## config.mk

```make
export PLATFORM = asap7
export DESIGN_NAME = counter_run_ctrl
export DESIGN_NICKNAME = d
export VERILOG_FILES = /design/src/rtl/counter_run_ctrl.sv
export SDC_FILE = /design/constraint.sdc
export NUM_CORES = 1
export LEC_CHECK = 0
export ABC_AREA = 1
export BUFFER_PORTS_ARGS = -buffer_cell BUFx4_ASAP7_75t_R
export CORE_ASPECT_RATIO = 0.9
export CORE_UTILIZATION = 52
export CORNER = BC
export CTS_CLUSTER_DIAMETER = 15
export DETAILED_ROUTE_END_ITERATION = 12
export PLACE_DENSITY_LB_ADDON = 0.25
export SLEW_MARGIN = 40
export SYNTH_ARGS = -nofsm -noshare
export SYNTH_HDL_FRONTEND = slang
export SYNTH_SLANG_ARGS = --single-unit
```

## constraint.sdc

```tcl
# times in ps, capacitances in fF
create_clock -name clk -period 280 [get_ports clk]
set_input_delay 28 -clock clk [delete_from_list [all_inputs] [get_ports clk]]
set_output_delay 28 -clock clk [all_outputs]
set_load 2 [all_outputs]
```

## src/rtl/counter_run_ctrl.sv

```systemverilog
// counter_run_ctrl - RUN/PAUSE/DONE run controller and tick prescaler for the mod-15/mod-115 BCD counter.
// Optional feature: AUTO_RELOAD_EN (DONE reloads to RUN after DONE_HOLD ticks).
module counter_run_ctrl #(
    parameter int TICK_DIV  = 25000000,
    parameter int DONE_HOLD = 3
) (
    input  logic       clk,
    input  logic       rst,
    input  logic       key_start,
    input  logic       key_clear,
    input  logic       m_req,
    input  logic       tc,
    output logic       clk1,
    output logic       en,
    output logic       m,
    output logic       clr_n,
    output logic [1:0] state,
    output logic       done
);

    typedef enum logic [1:0] {
        IDLE  = 2'b00,
        RUN   = 2'b01,
        PAUSE = 2'b10,
        DONE  = 2'b11
    } state_t;

    localparam logic [26:0] PRESC_TOP = 27'(TICK_DIV - 1);

    state_t      cur;
    state_t      nxt;
    logic [26:0] presc;
    logic [26:0] presc_nxt;
    logic        clk1_nxt;
    logic        clr_req;
    logic        running;

`ifdef AUTO_RELOAD_EN
    localparam int HW = $clog2(DONE_HOLD + 1);
    logic [HW-1:0] hold;
    logic [HW-1:0] hold_nxt;
    logic          reload;

    assign reload  = clk1 && (hold == HW'(DONE_HOLD - 1));
    assign running = (cur == RUN) || (cur == DONE);
`else
    assign running = (cur == RUN);
`endif

    always_comb begin
        nxt     = cur;
        clr_req = 1'b0;
        case (cur)
            IDLE:  if (key_start) nxt = RUN;
            RUN: begin
                if (tc)             nxt = DONE;
                else if (key_start) nxt = PAUSE;
            end
            PAUSE: if (key_start) nxt = RUN;
            DONE: begin
                if (key_start) begin
                    nxt     = IDLE;
                    clr_req = 1'b1;
                end
`ifdef AUTO_RELOAD_EN
                else if (reload) begin
                    nxt     = RUN;
                    clr_req = 1'b1;
                end
`endif
            end
            default: nxt = IDLE;
        endcase
        if (key_clear) begin
            nxt     = IDLE;
            clr_req = 1'b1;
        end
    end

    // The prescaler only advances while the state stays put, so no tick can
    // coincide with leaving RUN and PAUSE keeps the partial count.
    always_comb begin
        presc_nxt = presc;
        clk1_nxt  = 1'b0;
        if (nxt == IDLE || (cur != RUN && nxt == RUN && cur != PAUSE)) begin
            presc_nxt = '0;
        end else if (running && cur == nxt) begin
            presc_nxt = (presc == PRESC_TOP) ? 27'd0 : presc + 27'd1;
            clk1_nxt  = (presc_nxt == PRESC_TOP);
        end
    end

`ifdef AUTO_RELOAD_EN
    always_comb begin
        hold_nxt = hold;
        if (nxt != DONE)
            hold_nxt = '0;
        else if (cur == DONE && clk1)
            hold_nxt = hold + HW'(1);
    end

    always_ff @(posedge clk or posedge rst) begin
        if (rst) hold <= '0;
        else     hold <= hold_nxt;
    end
`endif

    always_ff @(posedge clk or posedge rst) begin
        if (rst) begin
            cur   <= IDLE;
            presc <= '0;
            clk1  <= 1'b0;
            en    <= 1'b0;
            m     <= 1'b1;
            clr_n <= 1'b0;
            done  <= 1'b0;
        end else begin
            cur   <= nxt;
            presc <= presc_nxt;
            clk1  <= clk1_nxt;
            en    <= (nxt == RUN);
            clr_n <= ~clr_req;
            done  <= (cur == RUN) && (nxt == DONE);
            if (cur == IDLE && nxt == RUN)
                m <= m_req;
        end
    end

    assign state = cur;

endmodule

```

* After elaboration in Yosys (flattened, before gate mapping)
Cells that the tools add are included.
W data, S select, Z words.
** Cells by class
- Add/sub/neg operators :: 1
- Equality and inequality tests :: 10
- Muxes and demuxes :: 14
- Bitwise logic cells :: 1
- Reduce and logical (&&, ||, !) cells :: 10
** Operators by type and width (number)
- $mux W27 :: 3
- $eq A27 B25 Y1 const B :: 2
- $add A27 B1 Y27 const B :: 1
- $mux W2 :: 5
- $eq A2 B2 Y1 const B :: 3
- $pmux W2 S3 :: 1
- $logic_and A1 B1 Y1 :: 5
- $mux W1 :: 5
- $eq A2 B1 Y1 const B :: 2
- $logic_not A2 Y1 :: 2
- $eq A2 B2 Y1 :: 1
- $ne A2 B1 Y1 const B :: 1
- $ne A2 B2 Y1 const B :: 1
- $reduce_bool A2 Y1 :: 1
- $reduce_or A2 Y1 :: 1
- $logic_or A1 B1 Y1 :: 1
- $not A1 Y1 :: 1
** Word-level totals
- Flip-flop bits (word level) :: 34
- Input bits :: 6
- Output and inout bits :: 7

* Longest topological paths before layout
Gate-level depths: netlist of run 1.
- Depth after elaboration :: 9
- Depth in mapped cells :: 12
- Mapped depth without buffers :: 11

* Worst setup path before layout of run 1
No wires, ideal clock.
- Path kind :: register to register
- Start point :: register presc[5]
- End point :: register clk1
- Arrival time :: 202.9 ps
- Required time :: 273.9 ps
- Path slack :: 71.0 ps
- Stages on the path, launching flop included :: 10
- Buffers on the path :: 0
- Path through :: DFFASRHQNx1 > NOR2x1 > NAND2x1 > NOR2x2 > NAND2x2 > NOR2x1 > XOR2x2 > NOR3x1 > NAND3x1 > NOR2x2
** Between the ends
- Cells in the longest elaborated chain, start to end :: 5
- Elaborated cells between the ends (all ways) :: 6
- Those cells by class :: add/sub (1); eq/ne (2); mux (3)
** RTL lines
- from (decl) :: line 32 : logic [26:0] presc;
- from (signal assigned) :: line 119 : presc <= presc_nxt;
- $add A27 B1 Y27 or $eq A27 B25 Y1 (tied branches) :: line 88 : presc_nxt = (presc == PRESC_TOP) ? 27'd0 : presc + 27'd1;
- $mux W27 * :: line 88
- $eq A27 B25 Y1 * :: line 89 : clk1_nxt = (presc_nxt == PRESC_TOP);
- $mux W1 * :: line 87 : end else if (running && cur == nxt) begin
- $mux W1 * :: line 85 : if (nxt == IDLE || (cur != RUN && nxt == RUN && cur != PAUSE)) begin
- named net clk1_nxt :: line 34 : logic clk1_nxt;
- to (signal assigned) :: line 120 : clk1 <= clk1_nxt;
- to (decl) :: line 13 : output logic clk1,
The timed path passes the listed nets; every way through them passes the cells marked *.
A chain may end at the register's enable or synchronous reset.

* Worst setup path after layout of run 1
- Start point :: register presc[7]
- End point :: register clk1
Same word-level chain as after synthesis.

==> results.sh, run 1 <==
export IMPL_routed_via_count=2389
export IMPL_die_width_um=11.1
export IMPL_p_comb_frac=0.162
export IMPL_period_needed_ps=239
export IMPL_die_area_um2=112
export IMPL_drcViolationCount=0
export IMPL_critPathArrivalTime_ps=273
export IMPL_routedWlPerCell_um=1.77
export IMPL_slowest_delay_ps=69
export IMPL_min_from="m_req"
export IMPL_cts_buffers=5
export IMPL_p_switching_w=0.0000968
export IMPL_cts_sinks=34
export IMPL_coreArea_um2=70.6
export IMPL_clkTransAtPathRegs_ps=24
export IMPL_ys_ff_latch=34
export IMPL_cts_resized=0
export IMPL_grt_pass1_vias=2244
export IMPL_post_cts_setup_buffers=0
export IMPL_netlist_instances=276
export IMPL_path_buf_inv=0
export IMPL_insertedDiodeCount=0
export IMPL_worst_slack_ps=41.0
export IMPL_skew_ps=3.39
export IMPL_crit_type="reg2reg"
export IMPL_hold_viol_final=0
export IMPL_rsz0062_at_grt="false"
export IMPL_use_m2=0.191
export IMPL_max_slew_margin_rel=0.619
export IMPL_setup_tns_ps=0
export IMPL_drive_above_1_share=0.251
export IMPL_crit_required_ps=314
export IMPL_num_rows=29
export IMPL_intPower_w=0.000197
export IMPL_top_usage_layer="M2"
export IMPL_r2r_start="presc[7]"
export IMPL_fin_nets=325
export IMPL_syn2layout_area_growth_pct=10.2
export IMPL_fmax_mhz=4180
export IMPL_synth_distinct_cells=36
export IMPL_syn_area_per_cell_um2=0.139
export IMPL_fp_dieH_um=10.1
export IMPL_reg2reg_slack_ps=41
export IMPL_dpl_hpwl_um=535
export IMPL_via_per_inst=6.34
export IMPL_pwr_share_clk=0.458
export IMPL_synth_top_cells_by_area="DFFASRHQNx1 (34%), NOR2x1 (8.7%), NAND2x1 (7.1%)"
export IMPL_hp_class="in2reg"
export IMPL_clock_latency_ps=38
export IMPL_rr_endpoint="clk1"
export IMPL_synthTopCellsByCount="NOR2x1 (38), DFFASRHQNx1 (34), INVx1 (33)"
export IMPL_ios=13
export IMPL_async_reset_ff_frac=1.00
export IMPL_ir_worst_vdd_mv=2.72
export IMPL_cts_path_max_buffers=2
export IMPL_path_depth=9
export IMPL_overflow=0
export IMPL_root_buffer="BUFx2"
export IMPL_crit_chain="NOR2x1 > NAND2x2 > NOR2x1 > NAND2x1 > XNOR2x2 > NAND2x1 > NOR3x1 > NAND3x1 > NOR2x2"
export IMPL_min_path_cells=2
export IMPL_fill_cells=395
export IMPL_yosys_most_used_dff="DFFASRHQNx1"
export IMPL_slew_violations=0
export IMPL_synth_top_area_frac=0.336
export IMPL_drt_iter0_drc=45
export IMPL_finalSetupViolCount=0
export IMPL_post_place_ws_ps=46.9
export IMPL_grt_use_total=0.0779
export IMPL_synth_area_leader_cell="DFFASRHQNx1"
export IMPL_htreeDepth=2
export IMPL_grt_max_degree=20
export IMPL_cts_hold_fix_buffers=0
export IMPL_grtUsagem3=0.154
export IMPL_fin_crit_sh=0.854
export IMPL_drt_wl_total_um=669
export IMPL_crit_path_end_kind="flip-flop"
export IMPL_slowest_stage="DFFASRHQNx1"
export IMPL_cellPowerDensity_nw_per_um2=6960
export IMPL_io_buffer_count=12
export IMPL_yosys_warnings=1
export IMPL_dr_pass1_iters=4
export IMPL_ant_nets=0
export IMPL_final_core_utilization=0.599
export IMPL_place_gp_congestion=0.546
export IMPL_tightest_slew_ps=122
export IMPL_switching_share=0.329
export IMPL_finalPower_w=0.000294
export IMPL_grt_pass1_wl_mm=1.10
export IMPL_holdPathEnd="m"
export IMPL_drv_cap=0
export IMPL_worstPathMaxFanout=6
export IMPL_p_leak_nw=19.6
export IMPL_seq_power_share=0.379
export IMPL_reg2reg_depth=9
export IMPL_start_kind="flip-flop"
export IMPL_m4_usage=0.0183
export IMPL_status="finished clean"
export IMPL_start_util=0.543
export IMPL_synth_cell_area_um2=38.4
export IMPL_synth_yosys_seq_area_share=0.336
export IMPL_cts_tree="built"
export IMPL_synth_most_common_cell="NOR2x1"
export IMPL_path_delay_family="simple AND/OR/NAND/NOR gates"
## worst max path at each step
stage          startpoint  endpoint  slack (ps)
2_1_floorplan    presc[5]      clk1          71
3_5_place_dp     presc[7]      clk1          47
3_3_place_gp     presc[7]      clk1          47
5_1_grt          presc[9]      clk1          36
6_report         presc[7]      clk1          41
4_1_cts          presc[7]      clk1          42
## area by class of cell
cell class | instances | area (um2) | area share
clock buffer | 7 | 0.831 | 0.0197
tap | 58 | 1.69 | 0.0400
tie | 34 | 1.49 | 0.0352
timing repair buffer | 14 | 1.40 | 0.0331
multi-input combinational | 191 | 22.1 | 0.523
sequential | 34 | 12.9 | 0.305
inverter | 39 | 1.88 | 0.0445
## cell families after synthesis
group	synth area share
XOR/XNOR	0.0680
AO/OA/AOI/OAI	0.136
AND/OR/NAND/NOR	0.372
buffers and inverters	0.0867
flip-flops	0.336
other	0.00114
## routing by layer
metal / vias to the layer above / wire (um)
M1: 929 / -
M2: 1317 / 277
M3: 123 / 321
M4: 20 / 60
M5: 0 / 10
M6: 0 / 0
M7: - / 0
## state kept, by name (all words and copies together), names as in the netlist
name and cells:
state 2, done 1, m 1, clk1 1, en 1, clr_n 1, presc 27
## power groups by stage
| stage | clock network, W | registers, W | logic (W) |
|---|---|---|---|
| 6_report | 0.000135 | 0.000112 | 0.0000477 |
| 5_1_grt | 0.000140 | 0.000112 | 0.0000505 |
| 4_1_cts | 0.000135 | 0.000112 | 0.0000480 |
| 3_5_place_dp | 0 | 0.000115 | 0.0000480 |
| 3_3_place_gp | 0 | 0.000115 | 0.0000476 |
| 2_1_floorplan | 0 | 0.000114 | 0.0000398 |
## through the flow
step / hold slack (ps) / instances / area (um2)
2_1_floorplan: 30.9 / 309 / 39.8
3_3_place_gp: 46.2 / 370 / 41.5
3_5_place_dp: 47.2 / 370 / 41.5
4_1_cts: 5.34 / 377 / 42.3
5_1_grt: 4.33 / 377 / 42.3
6_report: 5.28 / 377 / 42.3
## layout by cell type, fill, tap and decap left out, types with 3 or more instances in the layout
master	n
NOR2x1	38
AND2x2	9
BUFx2	5
AND4x1	6
XOR2x2	12
OAI22x1	12
AO21x1	4
NAND2x1	31
AO22x1	4
INVx1	33
DFFASRHQNx1	34
OA21x2	4
NOR2x2	11
INVx2	3
NAND2x2	10
BUFx4	12
TIEHIx1	34
AND3x1	10
NAND3x1	10
AO32x1	6
OAI21x1	10
Note: power is estimated with default switching activity, not from simulation.
==> inputs of run 2 (changes only) <==
==> constraint.sdc (replaced) <==
# times in ps, capacitances in fF
create_clock -name clk -period 214 [get_ports clk]
set_input_delay 21.4 -clock clk [delete_from_list [all_inputs] [get_ports clk]]
set_output_delay 21.4 -clock clk [all_outputs]
set_load 2 [all_outputs]
==> run 2 against run 1 <==
Compared with the run above: sequential share of layout area fell by 2.3 points; worst hold slack improved by 4.3 ps; largest power group is now registers; worst setup slack got worse by 42 ps; clock power fell by 4%; critical path depth fell by 1; fmax rose by 11%; wire length rose by 3.1%; via count rose by 8.5%; count of clock-buffer cells in the layout fell by 1; register-to-register slack got worse by 42 ps; global-route usage rose by 0.33 points; combinational power rose by 36%; the run now ends with setup timing unresolved.
==> results.sh, run 2 (synthesis results as in run 1) <==
export IMPL_reg2reg_depth=8
export IMPL_via_per_inst=6.26
export IMPL_critPathArrivalTime_ps=241
export IMPL_placed_cell_area_um2=43.8
export IMPL_p_leak_nw=25.4
export IMPL_rsz0062_at_grt="true"
export IMPL_coreArea_um2=70.6
export IMPL_clock_latency_ps=38
export IMPL_hp_class="in2reg"
export IMPL_routedWlPerCell_um=1.67
export IMPL_overflow=0
export IMPL_period_needed_ps=215
export IMPL_final_cells=414
export IMPL_skew_ps=4.11
export IMPL_hold_viol_final=0
export IMPL_drive_above_1_share=0.343
export IMPL_worstPathMaxFanout=4
export IMPL_switching_share=0.357
export IMPL_root_buffer="BUFx2"
export IMPL_layout_commonest_cell="NOR2x1"
export IMPL_p_comb_frac=0.192
export IMPL_drt_wl_total_um=690
export IMPL_max_slew_margin_rel=0.751
export IMPL_fmax_mhz=4660
export IMPL_seq_power_share=0.430
export IMPL_largest_register="presc"
export IMPL_final_cell_mix="NOR2x1 (38), BUFx3 (36), DFFASRHQNx1 (34), TIEHIx1 (34), INVx1 (32)"
export IMPL_die_width_um=11.1
export IMPL_grt_max_degree=35
export IMPL_finalSetupViolCount=1
export IMPL_num_rows=29
export IMPL_io_buffer_count=12
export IMPL_cts_sinks=34
export IMPL_stdcell_area_um2=45.8
export IMPL_tightest_slew_ps=79.8
export IMPL_min_path_cells=3
export IMPL_ir_worst_vdd_mv=2.69
export IMPL_insertedDiodeCount=0
export IMPL_fin_nets=363
export IMPL_syn2layout_area_growth_pct=19.3
export IMPL_pwr_share_clk=0.378
export IMPL_crit_required_ps=240
export IMPL_place_gp_congestion=0.564
export IMPL_routed_via_count=2591
export IMPL_dpl_cell_count=396
export IMPL_htreeDepth=2
export IMPL_fill_cells=392
export IMPL_start_kind="flip-flop"
export IMPL_fp_dieH_um=10.1
export IMPL_cts_tree="built"
export IMPL_ant_nets=0
export IMPL_dpl_hpwl_um=550
export IMPL_grt_use_total=0.0812
export IMPL_p_switching_w=0.000121
export IMPL_multi_input_comb_area_um2=22.4
export IMPL_finalPower_w=0.000340
export IMPL_grt_pass1_vias=2429
export IMPL_die_area_um2=112
export IMPL_ios=13
export IMPL_slew_violations=0
export IMPL_drt_iter0_drc=54
export IMPL_crit_path_end_kind="flip-flop"
export IMPL_dr_pass1_iters=3
export IMPL_crit_type="reg2reg"
export IMPL_intPower_w=0.000218
export IMPL_cts_buffers=5
export IMPL_reg2reg_slack_ps=-0.8
export IMPL_violations="setup timing"
export IMPL_worst_slack_ps=-0.809
export IMPL_drv_cap=0
export IMPL_cellPowerDensity_nw_per_um2=7430
export IMPL_grt_pass1_wl_mm=1.14
export IMPL_start_util=0.543
export IMPL_clkTransAtPathRegs_ps=23
export IMPL_largest_register_ffs=27
export IMPL_seq_area_um2=12.9
export IMPL_fin_crit_sh=1.00
export IMPL_drcViolationCount=0
export IMPL_cts_path_max_buffers=2
export IMPL_status="finished with violations"
-- run 2: changes by cell type in the layout (fill, tap and decap cells not counted), moves of 2 or more --
cell     change
BUFx6f       +3
NAND2x1      -2
NAND2x2      +2
BUFx3       +34
BUFx12       -2
-- run 2: metal layers --
metal / up-vias / global-route usage / routed length (um)
M1: 1003 / - / -
M2: 1425 / 0.199 / 276
M3: 148 / 0.160 / 331
M4: 15 / 0.0187 / 71
M5: 0 / 0.0169 / 11
M6: 0 / 0 / 0
M7: - / 0 / 0
-- run 2: worst max-delay path, stage by stage, from the launching register on --
cell	delay (ps)
DFFASRHQNx1	62
BUFx6f	22
NAND2x1	11
NOR2x1	9
NAND3x1	19
NOR3x1	19
NOR2x1	19
BUFx3	20
AO32x1	19
-- run 2: power groups by stage --
stage	clock network (W)	logic (W)	registers [W]
2_1_floorplan	0	0.0000521	0.000149
5_1_grt	0.000135	0.0000686	0.000146
6_report	0.000129	0.0000651	0.000146
3_5_place_dp	0	0.0000647	0.000150
3_3_place_gp	0	0.0000641	0.000151
4_1_cts	0.000129	0.0000650	0.000146
-- run 2: area by class of cell --
| type | instances | share of cell area |
|---|---|---|
| multi-input combinational | 191 | 0.489 |
| sequential | 34 | 0.282 |
| timing repair buffer | 52 | 0.107 |
| inverter | 39 | 0.0414 |
| tap | 58 | 0.0370 |
| tie | 34 | 0.0325 |
| clock buffer | 6 | 0.0118 |
-- run 2: path summary, 6_finish.rpt --
kind,start,to
worst min-delay path,key_clear,clr_n
worst max-delay path,presc[9],presc[13]
worst min register to register,presc[21],presc[21]
worst max register to register,presc[9],presc[13]
min in group asynchronous,rst,presc[25]
max in group asynchronous,rst,m
-- run 2: through the flow --
stage | utilization | hold slack [ps] | setup WS (ps) | TNS (ps)
2_1_floorplan | - | 24.3 | 5.00 | 0
3_3_place_gp | 0.620 | 41.7 | 1.95 | 0
3_5_place_dp | 0.620 | 42.6 | 1.10 | 0
4_1_cts | 0.639 | 8.61 | 0.0292 | 0
5_1_grt | 0.648 | 8.93 | -6.07 | -28.2
6_report | 0.648 | 9.62 | -0.809 | -0.809
-- run 2: what timing repair did --
item / CTS / global route
endpoints found under the setup margin: 2 / 10
gates resized for setup: 2 / 4
pin swaps: 6 / 18
endpoints found under the hold margin: 1 / 0
hold buffers: 1 / 0
setup buffers: 6 / 5
==> inputs of run 3 (changes only) <==
--- a/config.mk
+++ b/config.mk
@@ -13,6 +13,7 @@
 export CTS_CLUSTER_DIAMETER = 15
 export DETAILED_ROUTE_END_ITERATION = 12
 export PLACE_DENSITY_LB_ADDON = 0.25
+export RECOVER_POWER = 100
 export SLEW_MARGIN = 40
 export SYNTH_ARGS = -nofsm -noshare
 export SYNTH_HDL_FRONTEND = slang
==> run 3 against run 2 <==
Compared with the run above: the flow still finishes with violations (setup timing); first-iteration DRC count up 26%; highest routed layer unchanged; via count up 0.54%; critical path type unchanged; register-to-register slack about the same; flip-flop and latch count unchanged; die area unchanged; non-clock buffer count unchanged; cell area down 0.35%; total power down 0.68%; wire length up 0.14%; utilization down 0.23 points; critical endpoint unchanged; sequential share of layout area up 0.099 points; clock skew down 0.34 ps.
==> results.sh, run 3 (synthesis results as in run 1) <==
export IMPL_dpl_cell_count=396
export IMPL_grt_use_total=0.0812
export IMPL_setup_tns_ps=-0.411
export IMPL_crit_required_ps=240
export IMPL_dpl_hpwl_um=550
export IMPL_htreeDepth=2
export IMPL_status="finished with violations"
export IMPL_drv_cap=0
export IMPL_syn2layout_area_growth_pct=18.9
export IMPL_hp_class="in2reg"
export IMPL_period_needed_ps=214
export IMPL_worst_slack_ps=-0.411
export IMPL_cts_tree="built"
export IMPL_largest_register="presc"
export IMPL_clkTransAtPathRegs_ps=22
export IMPL_insertedDiodeCount=0
export IMPL_critPathArrivalTime_ps=240
export IMPL_drt_wl_total_um=691
export IMPL_path_delay_family="simple AND/OR/NAND/NOR gates"
export IMPL_grt_pass1_wl_mm=1.14
export IMPL_drt_iter0_drc=68
export IMPL_crit_path_end_kind="flip-flop"
export IMPL_ir_worst_vdd_mv=2.70
export IMPL_grt_pass1_vias=2429
export IMPL_drive_above_1_share=0.337
export IMPL_placed_cell_area_um2=43.8
export IMPL_slowest_stage="DFFASRHQNx1"
export IMPL_routed_via_count=2605
export IMPL_skew_ps=3.77
export IMPL_fp_dieH_um=10.1
export IMPL_root_buffer="BUFx2"
export IMPL_io_buffer_count=12
export IMPL_rsz0062_at_grt="true"
export IMPL_overflow=0
export IMPL_stdcell_area_um2=45.6
export IMPL_start_kind="flip-flop"
export IMPL_cts_sinks=34
export IMPL_grt_max_degree=35
export IMPL_hold_viol_final=0
export IMPL_cellPowerDensity_nw_per_um2=7400
export IMPL_reg2reg_slack_ps=-0.4
export IMPL_tightest_slew_ps=114
export IMPL_slew_violations=0
export IMPL_routedWlPerCell_um=1.67
export IMPL_max_slew_margin_rel=0.644
export IMPL_layout_commonest_cell="NOR2x1"
export IMPL_post_place_ws_ps=1.10
export IMPL_num_rows=29
export IMPL_finalSetupViolCount=1
export IMPL_ant_nets=0
export IMPL_worstPathMaxFanout=4
export IMPL_fmax_mhz=4660
export IMPL_ios=13
export IMPL_final_cells=414
export IMPL_via_per_inst=6.29
export IMPL_largest_register_ffs=27
export IMPL_cpMostUsedCell="NOR2x1"
export IMPL_path_buf_inv=2
export IMPL_dr_pass1_iters=2
export IMPL_place_gp_congestion=0.564
export IMPL_slowest_delay_ps=61
export IMPL_start_util=0.543
export IMPL_crit_type="reg2reg"
export IMPL_violations="setup timing"
export IMPL_final_cell_mix="NOR2x1 (38), DFFASRHQNx1 (34), TIEHIx1 (34), BUFx3 (34), INVx1 (33)"
export IMPL_finalPower_w=0.000337
export IMPL_fin_nets=363
export IMPL_clock_latency_ps=38
export IMPL_fin_crit_sh=1.00
export IMPL_coreArea_um2=70.6
export IMPL_fill_cells=397
export IMPL_die_width_um=11.1
export IMPL_drcViolationCount=0
export IMPL_die_area_um2=112
export IMPL_crit_chain="BUFx6f > NAND2x1 > NOR2x1 > NAND3x1 > NOR3x1 > NOR2x1 > BUFx3 > AO32x1"
export IMPL_cts_buffers=5
export IMPL_p_leak_nw=25.2
export IMPL_cts_path_max_buffers=2
## run 3: cell count changes in the layout (fill, tap and decap cells not counted)
cell and delta:
BUFx3 -2, AND2x2 +1, BUFx2 +2, NAND2x1 +1, NAND2x2 -1, INVx1 +1
INVx2 -1, AND2x4 -1
## run 3: final cells by class
type	instances	area, um2	area share
multi-input combinational	191	22.2	0.488
inverter	39	1.88	0.0413
sequential	34	12.9	0.283
clock buffer	6	0.539	0.0118
tie	34	1.49	0.0326
tap	58	1.69	0.0371
timing repair buffer	52	4.86	0.106
## run 3: through the flow
| stage | hold WS (ps) | util |
|---|---|---|
| final | 8.56 | 0.646 |
| after global routing | 8.34 | 0.646 |
| after CTS | 8.61 | 0.639 |
| after detailed placement | 42.6 | 0.620 |
| after global placement | 41.7 | 0.620 |
| after floorplan | 24.3 | - |
## run 3: path summary, 6_finish.rpt
| check | from | endpoint | cells after the start |
|---|---|---|---|
| max | presc[9] | presc[13] | 8 |
| min | key_clear | clr_n | 3 |
| max reg2reg | presc[9] | presc[13] | 8 |
| min reg2reg | presc[21] | presc[21] | 2 |
| max in group asynchronous | rst | m | 3 |
| min in group asynchronous | rst | presc[25] | 3 |
## run 3: worst register-to-register path, delay by kind of cell, from the launching register on
family / cells / stage delay [ps]
DFF: 1 / 61
buffers and inverters: 2 / 42
and+or+nand+nor: 5 / 79
AOI/OAI and AO/OA: 1 / 20
## run 3: report_power, final
part           switching [W]  internal (W)
clock network      0.0000754     0.0000526
registers         0.00000492      0.000141
logic              0.0000397     0.0000237
## run 3: per-layer routing
metal	global-route usage	vias to the layer above	routed length, um
M1	-	1003	-
M2	0.199	1440	275
M3	0.160	147	333
M4	0.0187	15	70
M5	0.0169	0	11
M6	0	0	0
M7	0	-	0
## run 3: what timing repair did
action	in CTS	in global routing
setup endpoints to repair	2	10
resized for setup	2	4
pin swaps	6	18
setup buffers	6	5
hold buffers	1	0
endpoints found under the hold margin	1	0
